### src/rtl/stream_lookahead_buffer.sv
// Circular character buffer presenting a PEEK-wide lookahead window with multi-char consume.
// Optional line/column tracking of window slot 0 is enabled by defining STREAM_POS_TRACK_EN.
module stream_lookahead_buffer #(
  parameter int DATA_W = 8,
  parameter int DEPTH  = 8,
  parameter int PEEK   = 4,
  parameter int POS_W  = 16
) (
  input  logic                         clk,
  input  logic                         rst_n,
  input  logic                         in_valid,
  input  logic [DATA_W-1:0]            in_data,
  input  logic                         in_last,
  output logic                         in_ready,
  output logic [PEEK*DATA_W-1:0]       peek_data,
  output logic [PEEK-1:0]              peek_valid,
  input  logic                         consume,
  input  logic [$clog2(PEEK+1)-1:0]    consume_n,
  input  logic                         flush,
  output logic [$clog2(DEPTH+1)-1:0]   count,
  output logic                         eof,
`ifdef STREAM_POS_TRACK_EN
  output logic [POS_W-1:0]             line,
  output logic [POS_W-1:0]             col,
`endif
  output logic                         err_ovc
);

  localparam int PTR_W = $clog2(DEPTH);
  localparam int CNT_W = $clog2(DEPTH+1);
  localparam int CN_W  = $clog2(PEEK+1);
  localparam int EW    = (CNT_W > CN_W) ? CNT_W : CN_W;

  logic [DATA_W-1:0] mem_q [DEPTH];
  logic [PTR_W-1:0]  rd_ptr_q, rd_ptr_d;
  logic [PTR_W-1:0]  wr_ptr_q, wr_ptr_d;
  logic [CNT_W-1:0]  count_q, count_d;
  logic              last_seen_q, last_seen_d;
  logic              err_q, err_d;
  logic              push;
  logic [CNT_W-1:0]  eff;
  logic [EW-1:0]     req_w, cnt_w;

  assign in_ready = (count_q < CNT_W'(DEPTH)) && !last_seen_q;
  assign push     = in_valid && in_ready;
  assign count    = count_q;
  assign eof      = last_seen_q && (count_q == '0);
  assign err_ovc  = err_q;

  // Over-consume is clipped to what is held; the request is flagged instead of underflowing.
  always_comb begin
    req_w = EW'(consume_n);
    cnt_w = EW'(count_q);
    eff   = '0;
    err_d = 1'b0;
    if (consume) begin
      if (req_w > cnt_w) begin
        eff   = count_q;
        err_d = 1'b1;
      end else begin
        eff   = CNT_W'(req_w);
      end
    end
  end

  always_comb begin
    rd_ptr_d    = rd_ptr_q + PTR_W'(eff);
    wr_ptr_d    = wr_ptr_q + PTR_W'(push);
    count_d     = count_q + CNT_W'(push) - eff;
    last_seen_d = last_seen_q || (push && in_last);
  end

  always_ff @(posedge clk or negedge rst_n) begin
    if (!rst_n) begin
      rd_ptr_q    <= '0;
      wr_ptr_q    <= '0;
      count_q     <= '0;
      last_seen_q <= 1'b0;
      err_q       <= 1'b0;
    end else if (flush) begin
      rd_ptr_q    <= '0;
      wr_ptr_q    <= '0;
      count_q     <= '0;
      last_seen_q <= 1'b0;
      err_q       <= 1'b0;
    end else begin
      rd_ptr_q    <= rd_ptr_d;
      wr_ptr_q    <= wr_ptr_d;
      count_q     <= count_d;
      last_seen_q <= last_seen_d;
      err_q       <= err_d;
    end
  end

  // Storage carries no reset; validity is tracked entirely by count_q.
  always_ff @(posedge clk) begin
    if (push && !flush) begin
      mem_q[wr_ptr_q] <= in_data;
    end
  end

  always_comb begin
    peek_data  = '0;
    peek_valid = '0;
    for (int k = 0; k < PEEK; k++) begin
      peek_data[k*DATA_W +: DATA_W] = mem_q[rd_ptr_q + PTR_W'(k)];
      peek_valid[k]                 = CNT_W'(k) < count_q;
    end
  end

`ifdef STREAM_POS_TRACK_EN
  localparam logic [POS_W-1:0] POS_MAX = '1;

  logic [POS_W-1:0] line_q, line_d;
  logic [POS_W-1:0] col_q, col_d;

  // Walk every consumed char oldest first; consume_n may reach beyond the visible window.
  always_comb begin
    line_d = line_q;
    col_d  = col_q;
    for (int k = 0; k < DEPTH; k++) begin
      if (CNT_W'(k) < eff) begin
        if (mem_q[rd_ptr_q + PTR_W'(k)] == DATA_W'('h0A)) begin
          if (line_d != POS_MAX) line_d = line_d + POS_W'(1);
          col_d = POS_W'(1);
        end else if (col_d != POS_MAX) begin
          col_d = col_d + POS_W'(1);
        end
      end
    end
  end

  always_ff @(posedge clk or negedge rst_n) begin
    if (!rst_n) begin
      line_q <= POS_W'(1);
      col_q  <= POS_W'(1);
    end else if (flush) begin
      line_q <= POS_W'(1);
      col_q  <= POS_W'(1);
    end else begin
      line_q <= line_d;
      col_q  <= col_d;
    end
  end

  assign line = line_q;
  assign col  = col_q;
`endif

endmodule

### config.mk
export PLATFORM = asap7
export DESIGN_NAME = stream_lookahead_buffer
export DESIGN_NICKNAME = d
export VERILOG_FILES = /design/src/rtl/stream_lookahead_buffer.sv
export SDC_FILE = /design/constraint.sdc
export NUM_CORES = 1
export LEC_CHECK = 0
export BUFFER_PORTS_ARGS = -buffer_cell BUFx2_ASAP7_75t_R
export CORE_ASPECT_RATIO = 0.6
export CORE_MARGIN = 2
export CORE_UTILIZATION = 55
export CORNER = TC
export CTS_CLUSTER_DIAMETER = 40
export DETAILED_ROUTE_END_ITERATION = 12
export PLACE_DENSITY = 0.89
export SYNTH_ARGS = -nofsm -noshare
export SYNTH_HDL_FRONTEND = slang
export SYNTH_SLANG_ARGS = --single-unit
### constraint.sdc
# times in ps, capacitances in fF
create_clock -name clk -period 470 [get_ports clk]
set_clock_uncertainty 10 [all_clocks]
set_input_delay 94 -clock clk [delete_from_list [all_inputs] [get_ports clk]]
set_output_delay 94 -clock clk [all_outputs]
set_load 5 [all_outputs]
### asap7_excerpts/config.mk
# Excerpt of asap7/config.mk
# A value set with ?= is a default, which the design's own settings replace.
export DONT_USE_CELLS          = *x1p*_ASAP7* *xp*_ASAP7*
export DONT_USE_CELLS          += SDF* ICG*
export MIN_ROUTING_LAYER       ?= M2
export MIN_CLK_ROUTING_LAYER   ?= M4
export MAX_ROUTING_LAYER       ?= M7
### asap7_excerpts/tech.lef
# Excerpt of asap7/lef/asap7_tech_1x_201209.lef
LAYER M1
  TYPE ROUTING ;
  DIRECTION VERTICAL ;
  PITCH 0.036 ;
  WIDTH 0.018 ;
END M1
LAYER M2
  TYPE ROUTING ;
  DIRECTION HORIZONTAL ;
  WIDTH 0.018 ;
  PITCH 0.045 0.036 ;
END M2
LAYER M3
  TYPE ROUTING ;
  DIRECTION VERTICAL ;
  PITCH 0.036 ;
  WIDTH 0.018 ;
END M3
LAYER M4
  TYPE ROUTING ;
  DIRECTION HORIZONTAL ;
  PITCH 0.048 ;
  WIDTH 0.024 ;
END M4
LAYER M5
  TYPE ROUTING ;
  DIRECTION VERTICAL ;
  PITCH 0.048 ;
  WIDTH 0.024 ;
END M5
LAYER M6
  TYPE ROUTING ;
  DIRECTION HORIZONTAL ;
  PITCH 0.064 ;
  WIDTH 0.032 ;
END M6
LAYER M7
  TYPE ROUTING ;
  DIRECTION VERTICAL ;
  PITCH 0.064 ;
  WIDTH 0.032 ;
  TYPE ROUTING ;
  DIRECTION VERTICAL ;
END M7
# Excerpt of asap7/lef/asap7sc7p5t_28_R_1x_220121a.lef
SITE asap7sc7p5t
  CLASS CORE ;
  SIZE 0.054 BY 0.270 ;
END asap7sc7p5t
### asap7_excerpts/setRC.tcl
# Excerpt of asap7/setRC.tcl
# kohm/um and fF/um, for estimates until the routed wires are extracted.
set_layer_rc -layer M2 -resistance 4.62311E-02 -capacitance 1.84542E-01
set_layer_rc -layer M3 -resistance 3.63251E-02 -capacitance 1.53955E-01
set_layer_rc -layer M4 -resistance 2.03083E-02 -capacitance 1.89434E-01
set_layer_rc -layer M5 -resistance 1.93005E-02 -capacitance 1.71593E-01
set_layer_rc -layer M6 -resistance 1.18619E-02 -capacitance 1.76146E-01
set_layer_rc -layer M7 -resistance 1.25311E-02 -capacitance 1.47030E-01
set_wire_rc -signal -resistance 3.23151E-02 -capacitance 1.73323E-01
set_wire_rc -clock -resistance 5.13971E-02 -capacitance 1.44549E-01
### asap7_excerpts/cells.lib
/* An excerpt, not the whole library; the values are those that the flow read. It holds, for a
   selection of cell families, the type with the most total area after synthesis. Some cells of the
   worst setup path after layout are included. Delay tables are given for some arcs of that path,
   cut to the rows and columns near its slews and loads. Where several tables fit an arc's edges,
   the slowest sets its delay; tables that set no delay on this path are left out. The other tables
   are samples, cut to their first index points. All files have the units and conditions of the
   first. Other cells, attributes and tables are omitted. */
/* asap7/lib/NLDM/asap7sc7p5t_AO_RVT_TT_nldm_211120.lib.gz */
library (asap7sc7p5t_AO_RVT_TT_nldm_211120) {
  delay_model : table_lookup;
  capacitive_load_unit (1,ff);
  leakage_power_unit : "1pW";
  time_unit : "1ps";
  voltage_unit : "1V";
  nom_temperature : 25;
  nom_voltage : 0.7;
  operating_conditions (PVT_0P7V_25C) {
    process : 1;
    temperature : 25;
    voltage : 0.7;
  }
  cell (AO21x1_ASAP7_75t_R) {
    area : 0.08748;
    leakage_power () {
      value : 121.333;
    }
    pin (Y) {
      direction : output;
      function : "(A1 * A2) + (B)";
    }
    pin (A1) {
      direction : input;
      capacitance : 0.556025;
    }
    pin (A2) {
      direction : input;
      capacitance : 0.57002;
    }
    pin (B) {
      direction : input;
      capacitance : 0.570737;
    }
  }
}
/* asap7/lib/NLDM/asap7sc7p5t_INVBUF_RVT_TT_nldm_220122.lib.gz */
library (asap7sc7p5t_INVBUF_RVT_TT_nldm_211120) {
  lu_table_template (delay_template_7x7_x1) {
    variable_1 : input_net_transition;
    variable_2 : total_output_net_capacitance;
  }
  cell (BUFx2_ASAP7_75t_R) {
    area : 0.0729;
    pin (Y) {
      direction : output;
      function : "A";
      timing () {
        related_pin : "A";
        timing_sense : positive_unate;
        timing_type : combinational;
        cell_fall (delay_template_7x7_x1) {
          index_1 ("5, 10");
          index_2 ("2.88, 5.76, 11.52");
          values ( \
            "21.5177, 26.7805, 36.4587", \
            "23.2247, 28.4881, 38.1668" \
          );
        }
      }
    }
    pin (A) {
      direction : input;
      capacitance : 0.534279;
    }
  }
}
/* asap7/lib/NLDM/asap7sc7p5t_OA_RVT_TT_nldm_211120.lib.gz */
library (asap7sc7p5t_OA_RVT_TT_nldm_211120) {
  lu_table_template (delay_template_7x7_x1) {
    variable_1 : input_net_transition;
    variable_2 : total_output_net_capacitance;
  }
  cell (OA211x2_ASAP7_75t_R) {
    area : 0.11664;
    leakage_power () {
      value : 158.446;
    }
    pin (Y) {
      direction : output;
      function : "(A1 * B * C) + (A2 * B * C)";
    }
    pin (A1) {
      direction : input;
      capacitance : 0.488092;
    }
    pin (A2) {
      direction : input;
      capacitance : 0.516908;
    }
    pin (B) {
      direction : input;
      capacitance : 0.393812;
    }
    pin (C) {
      direction : input;
      capacitance : 0.404454;
    }
  }
  cell (OA21x2_ASAP7_75t_R) {
    area : 0.10206;
    pin (Y) {
      direction : output;
      function : "(A1 * B) + (A2 * B)";
      timing () {
        related_pin : "B";
        timing_sense : positive_unate;
        timing_type : combinational;
        when : "(A1 * !A2)";
        cell_fall (delay_template_7x7_x1) {
          index_1 ("10, 20, 40");
          index_2 ("1.44, 2.88, 5.76");
          values ( \
            "18.7101, 21.695, 26.8477", \
            "22.3075, 25.2924, 30.4652", \
            "28.3945, 31.4929, 36.7573" \
          );
        }
      }
    }
    pin (A1) {
      direction : input;
      capacitance : 0.554684;
    }
    pin (A2) {
      direction : input;
      capacitance : 0.584891;
    }
    pin (B) {
      direction : input;
      capacitance : 0.572654;
    }
  }
}
/* asap7/lib/NLDM/asap7sc7p5t_SEQ_RVT_TT_nldm_220123.lib */
library (asap7sc7p5t_SEQ_RVT_TT_nldm_220123) {
  power_lut_template (passive_power_template_7x1) {
    variable_1 : input_transition_time;
  }
  cell (DFFHQNx1_ASAP7_75t_R) {
    area : 0.2916;
    leakage_power () {
      value : 229.737;
    }
    pin (QN) {
      direction : output;
      function : "IQN";
    }
    pin (CLK) {
      direction : input;
      capacitance : 0.474736;
      internal_power () {
        when : "(!D * !QN)";
        fall_power (passive_power_template_7x1) {
          index_1 ("5, 10");
          values ( \
            "0.573837, 0.570405" \
          );
        }
      }
    }
    pin (D) {
      direction : input;
      capacitance : 0.558822;
    }
    ff (IQN,IQNN) {
      clocked_on : "CLK";
      next_state : "!D";
    }
  }
}
/* asap7/lib/NLDM/asap7sc7p5t_SIMPLE_RVT_TT_nldm_211120.lib.gz */
library (asap7sc7p5t_SIMPLE_RVT_TT_nldm_211120) {
  lu_table_template (delay_template_7x7_x1) {
    variable_1 : input_net_transition;
    variable_2 : total_output_net_capacitance;
  }
  cell (NAND2x1_ASAP7_75t_R) {
    area : 0.08748;
    leakage_power () {
      value : 91.2355;
    }
    pin (Y) {
      direction : output;
      function : "(!A) + (!B)";
      timing () {
        related_pin : "A";
        timing_sense : negative_unate;
        timing_type : combinational;
        cell_rise (delay_template_7x7_x1) {
          index_1 ("40, 80");
          index_2 ("1.44, 2.88");
          values ( \
            "25.3203, 32.1452", \
            "34.8475, 43.9521" \
          );
        }
      }
    }
    pin (A) {
      direction : input;
      capacitance : 0.990183;
    }
    pin (B) {
      direction : input;
      capacitance : 0.990331;
    }
  }
  cell (OR3x1_ASAP7_75t_R) {
    area : 0.08748;
    pin (Y) {
      direction : output;
      function : "(A) + (B) + (C)";
      timing () {
        related_pin : "C";
        timing_sense : positive_unate;
        timing_type : combinational;
        cell_fall (delay_template_7x7_x1) {
          index_1 ("5, 10, 20");
          index_2 ("0.72, 1.44, 2.88");
          values ( \
            "27.9606, 31.5357, 37.4773", \
            "29.074, 32.6708, 38.621", \
            "31.1625, 34.7543, 40.6799" \
          );
        }
      }
    }
    pin (A) {
      direction : input;
      capacitance : 0.591509;
    }
    pin (B) {
      direction : input;
      capacitance : 0.553062;
    }
    pin (C) {
      direction : input;
      capacitance : 0.553348;
    }
  }
  cell (XNOR2x2_ASAP7_75t_R) {
    area : 0.16038;
    pin (Y) {
      direction : output;
      function : "(A * B) + (!A * !B)";
      timing () {
        related_pin : "A";
        timing_sense : negative_unate;
        timing_type : combinational;
        when : "!B";
        cell_fall (delay_template_7x7_x1) {
          index_1 ("10, 20, 40");
          index_2 ("5.76, 11.52, 23.04");
          values ( \
            "44.9863, 55.2455, 74.4097", \
            "48.0828, 58.3498, 77.499", \
            "52.7563, 63.0091, 82.1655" \
          );
        }
      }
    }
    pin (A) {
      direction : input;
      capacitance : 0.972655;
    }
    pin (B) {
      direction : input;
      capacitance : 0.940348;
    }
  }
}
Use of the excerpt's cells after synthesis.
Instances and area: DFFHQNx1 (count 64, total area 18.662 um^2); OA211x2 (count 88, total area 10.264 um^2); OA21x2 (count 82, total area 8.369 um^2); NAND2x1 (count 92, total area 8.048 um^2); AO21x1 (count 77, total area 6.736 um^2); BUFx2 (count 44, total area 3.208 um^2); OR3x1 (count 29, total area 2.537 um^2); XNOR2x2 (count 10, total area 1.604 um^2); types not in the excerpt (26) (count 215, total area 20.383 um^2); total (count 701, total area 79.811 um^2).

Cell delays on the worst setup path of the routed design. Extracted parasitics: loads include the wires, and delays are computed at the effective capacitance, not at the whole load.

Path kind: reg-to-output. Clock arrival at the launching flip-flop: 66.0 ps.

Arcs: DFFASRHQNx1 (pins CLK -> QN, transitions rise -> fall, input wire delay 0.0 ps, input transition 26.3 ps, load 5.33 fF, arc delay 85.3 ps, output arrival 151.3 ps); NAND2x1 (pins A -> Y, transitions fall -> rise, input wire delay 0.4 ps, input transition 55.8 ps, load 2.17 fF, arc delay 32.9 ps, output arrival 184.7 ps); XNOR2x2 (pins A -> Y, transitions rise -> fall, input wire delay 0.2 ps, input transition 35.7 ps, load 9.33 fF, arc delay 56.5 ps, output arrival 241.3 ps); OA211x2 (pins B -> Y, transitions fall -> fall, input wire delay 3.6 ps, input transition 43.0 ps, load 0.66 fF, arc delay 46.6 ps, output arrival 291.5 ps); OR3x1 (pins C -> Y, transitions fall -> fall, input wire delay 0.0 ps, input transition 12.7 ps, load 0.84 fF, arc delay 30.2 ps, output arrival 321.8 ps); OA21x2 (pins B -> Y, transitions fall -> fall, input wire delay 0.1 ps, input transition 12.7 ps, load 0.84 fF, arc delay 18.4 ps, output arrival 340.3 ps); BUFx2 (pins A -> Y, transitions fall -> fall, input wire delay 0.1 ps, input transition 9.6 ps, load 5.43 fF, arc delay 27.2 ps, output arrival 367.6 ps).

Arrival time: 368.5 ps. Required time: 366.0 ps. Slack: -2.5 ps.

==> flow_summary.json <==
{
  "status": "finished with violations",
  "die-area_sq_um": 261,
  "wl_m3_um": 870,
  "yosys_warnings": 1,
  "grt_pass1_wl_mm": 2.91,
  "cp-start-kind": "flop",
  "vias": 6628,
  "finalPower_mw": 1.65,
  "register_area_sq_um": 23.2,
  "area_growth_pct": 9.46,
  "fp.coreArea_sq_um": 138,
  "wl_per_cell_um": 2.41,
  "initial_core_util_pct": 57.8,
  "synth_seq_area_share_pct": 29.1,
  "r2r_start": "count[0]$_DFF_PN0_",
  "wl_m2_um": 665,
  "grt_util_all_layers_pct": 8.60,
  "gp_congestion": 0.614,
  "rows": 33,
  "max_freq_mhz": 2120,
  "m4_wirelength_um": 406,
  "dr.pass1.iters": 4,
  "n_antenna_cell": 0,
  "pre_cts_ws_ps": 50.2,
  "finalSetupViolations": 4,
  "worstPathArrival_ps": 369,
  "port_buffers": 59,
  "path_max_fanout": 12,
  "die_w_um": 19.6,
  "drc": 0,
  "root_buffer": "BUFx4",
  "dp_hpwl_mm": 1.41,
  "fin_area_sq_um": 87.4,
  "io_pins": 60,
  "cts_hold_buf": 0,
  "dpl-instance-area_sq_um": 83.1,
  "hold_class": "primary input to async pin",
  "ys_types": 34,
  "multiInputGateArea_sq_um": 48.9,
  "tritoncts": "built",
  "finalCritPeriodShare_pct": 101,
  "synthCells": 701,
  "power_per_cell_area_nw_per_um2": 18900,
  "cts_buffers": 9,
  "startpoint": "rd_ptr_q[1]$_DFF_PN0_",
  "leakage_nw": 80.5,
  "path_class": "flop to primary output",
  "drt_iter0_markers": 259,
  "grt_overflow": 0,
  "violations": "setup timing",
  "drive_gt1_share_pct": 42.2,
  "via_per_inst": 8.06,
  "hold_violations": 0,
  "fp.dieH_um": 13.3,
  "synth_area_per_cell_sq_um": 0.114,
  "routed_wl_mm": 1.98,
  "ys_ff_latch": 76,
  "rsz0062_at_grt": "true",
  "layout.nets": 770,
  "clock_path_buffers": 2,
  "ir_worst_vdd_v": 0.00838,
  "clkLatencyLatePin_ps": 66,
  "period_minus_slack_ps": 473,
  "cts.sinks": 76,
  "drv_cap": 0,
  "cts_max_level": 3,
  "grt_max_degree": 80,
  "worst_pin_slew_ps": 164,
  "endpoint_kind": "primary output",
  "grt_pass1_vias": 5645,
  "ant_nets": 0,
  "crit_required_ps": 366,
  "fillers": 671,
  "relSlewSlack_pct": 48.7,
  "clk_pin_slew_ps": 26,
  "synth_area_sq_um": 79.8,
  "slew_viol_final": 0,
  "fin_ws_ps": -2.51
}
[final cells by class]
| cell class | count | area share [%] |
|---|---|---|
| timing repair buffer | 86 | 8.49 |
| inverter | 79 | 4.01 |
| clock inverter | 6 | 0.868 |
| tie | 12 | 0.601 |
| tap | 66 | 2.20 |
| multi-input combinational | 487 | 56.0 |
| clock buffer | 10 | 1.29 |
| sequential | 76 | 26.6 |
[registers in the layout, summed over array words and instances (netlist names)]
signal       count
err_ovc          1
last_seen_q      1
wr_ptr_q         3
rd_ptr_q         3
mem_q           64
count            4
[worst paths after layout]
| check | endpoint | slack, ps | cells after the start |
|---|---|---|---|
| worst max-delay path | peek_data[31] | -3 | 6 |
| worst min-delay path | wr_ptr_q[1]$_DFF_PN0_ | 15 | 1 |
| worst max register to register | count[2]$_DFF_PN0_ | 66 | 9 |
| worst min register to register | mem_q[0][3]$_DFFE_PP_ | 60 | 2 |
| max in group asynchronous | rd_ptr_q[0]$_DFF_PN0_ | 413 | 1 |
| min in group clk | rd_ptr_q[1]$_DFF_PN0_ | 38 | 2 |
[Yosys cell counts]
library cell  number  area share [%]
NAND2x1           92              10
OA211x2           88              13
OA21x2            82              10
INVx1             79             4.3
AO21x1            77             8.4
DFFHQNx1          64              23
BUFx2             44             4.0
NOR2x1            39             4.3
OR3x1             29             3.2
AND2x2            23             2.5
BUFx3             12             1.3
DFFASRHQNx1       12             5.7
AND3x1            10             1.1
AND4x1            10             1.3
XNOR2x2           10             2.0
OR2x2              5            0.55
BUFx6f             3            0.55
OAI21x1            3            0.44
AO32x1             2            0.29
FAx1               2            0.51
OR4x1              2            0.26
AND3x2             1            0.13
AO211x2            1            0.29
AO221x1            1            0.18
AO22x1             1            0.16
AOI211x1           1            0.22
AOI21x1            1            0.15
BUFx12f            1            0.33
NAND2x2            1            0.18
NOR3x1             1            0.20
OAI22x1            1            0.18
OR5x1              1            0.15
TIEHIx1            1           0.055
XOR2x2             1            0.20
[per-layer routing]
| layer | vias up | share of wire (%) | global-route usage [%] |
|---|---|---|---|
| M3 | 699 | 44 | 15.3 |
| M5 | 0 | 1.9 | 1.61 |
| M6 | 0 | 0 | 0 |
| M4 | 61 | 21 | 4.19 |
| M7 | - | 0 | 0 |
| M1 | 2473 | - | - |
| M2 | 3395 | 34 | 20.9 |
[cells by family after synthesis]
group                      share of synthesized area, %
and+or+nand+nor                                    23.9
xor gates and xnor gates                           2.21
buffers and inverters                              10.5
DFF                                                29.1
other                                            0.0548
AOI/OAI and AO/OA                                  33.7
adders and majority gates                         0.512
[worst max-delay path, stage by stage (launching register included)]
cell and delay (ps):
DFFASRHQNx1 85, NAND2x1 33, XNOR2x2 56, OA211x2 47, OR3x1 30, OA21x2 18, BUFx2 27
[stage by stage]
stage | TNS [ps] | utilization (%) | std cells | hold WS [ps]
4_1_cts | 0 | 62.2 | 815 | 14.7
2_1_floorplan | 0 | - | 712 | 57.3
5_1_grt | -43.4 | 63.3 | 822 | 12.8
6_report | -4.51 | 63.3 | 822 | 15.1
3_3_place_gp | 0 | 60.2 | 793 | 60.8
3_5_place_dp | 0 | 60.2 | 793 | 60.4
[cell usage in the layout (no fill, tap or decap), types with 4 or more instances in the layout]
cell type and instances:
AND2x2 19, AND2x4 4, AND3x1 10, AND4x1 10, AO21x1 77, BUFx2 57, BUFx3 21, BUFx4 9
DFFASRHQNx1 12, DFFHQNx1 64, INVx1 77, INVx3 4, NAND2x1 90, NOR2x1 38, OA211x2 88, OA21x2 82
OR2x2 5, OR3x1 29, TIEHIx1 12, XNOR2x2 10
[power by group]
group / internal (mW) / switching (mW) / leakage, nW
combinational: 0.598 / 0.617 / 62.6
clock: 0.0504 / 0.0757 / 2.04
sequential: 0.263 / 0.0499 / 15.8
[repair_timing]
action | in CTS | in global routing
pin swaps | 2 | 5
gates cloned | 1 | 2
setup endpoints to repair | 21 | 25
setup buffers | 5 | 5
hold endpoints to repair | 0 | 0
resized for setup | 7 | 16
Power figures use the tool's default switching activity.
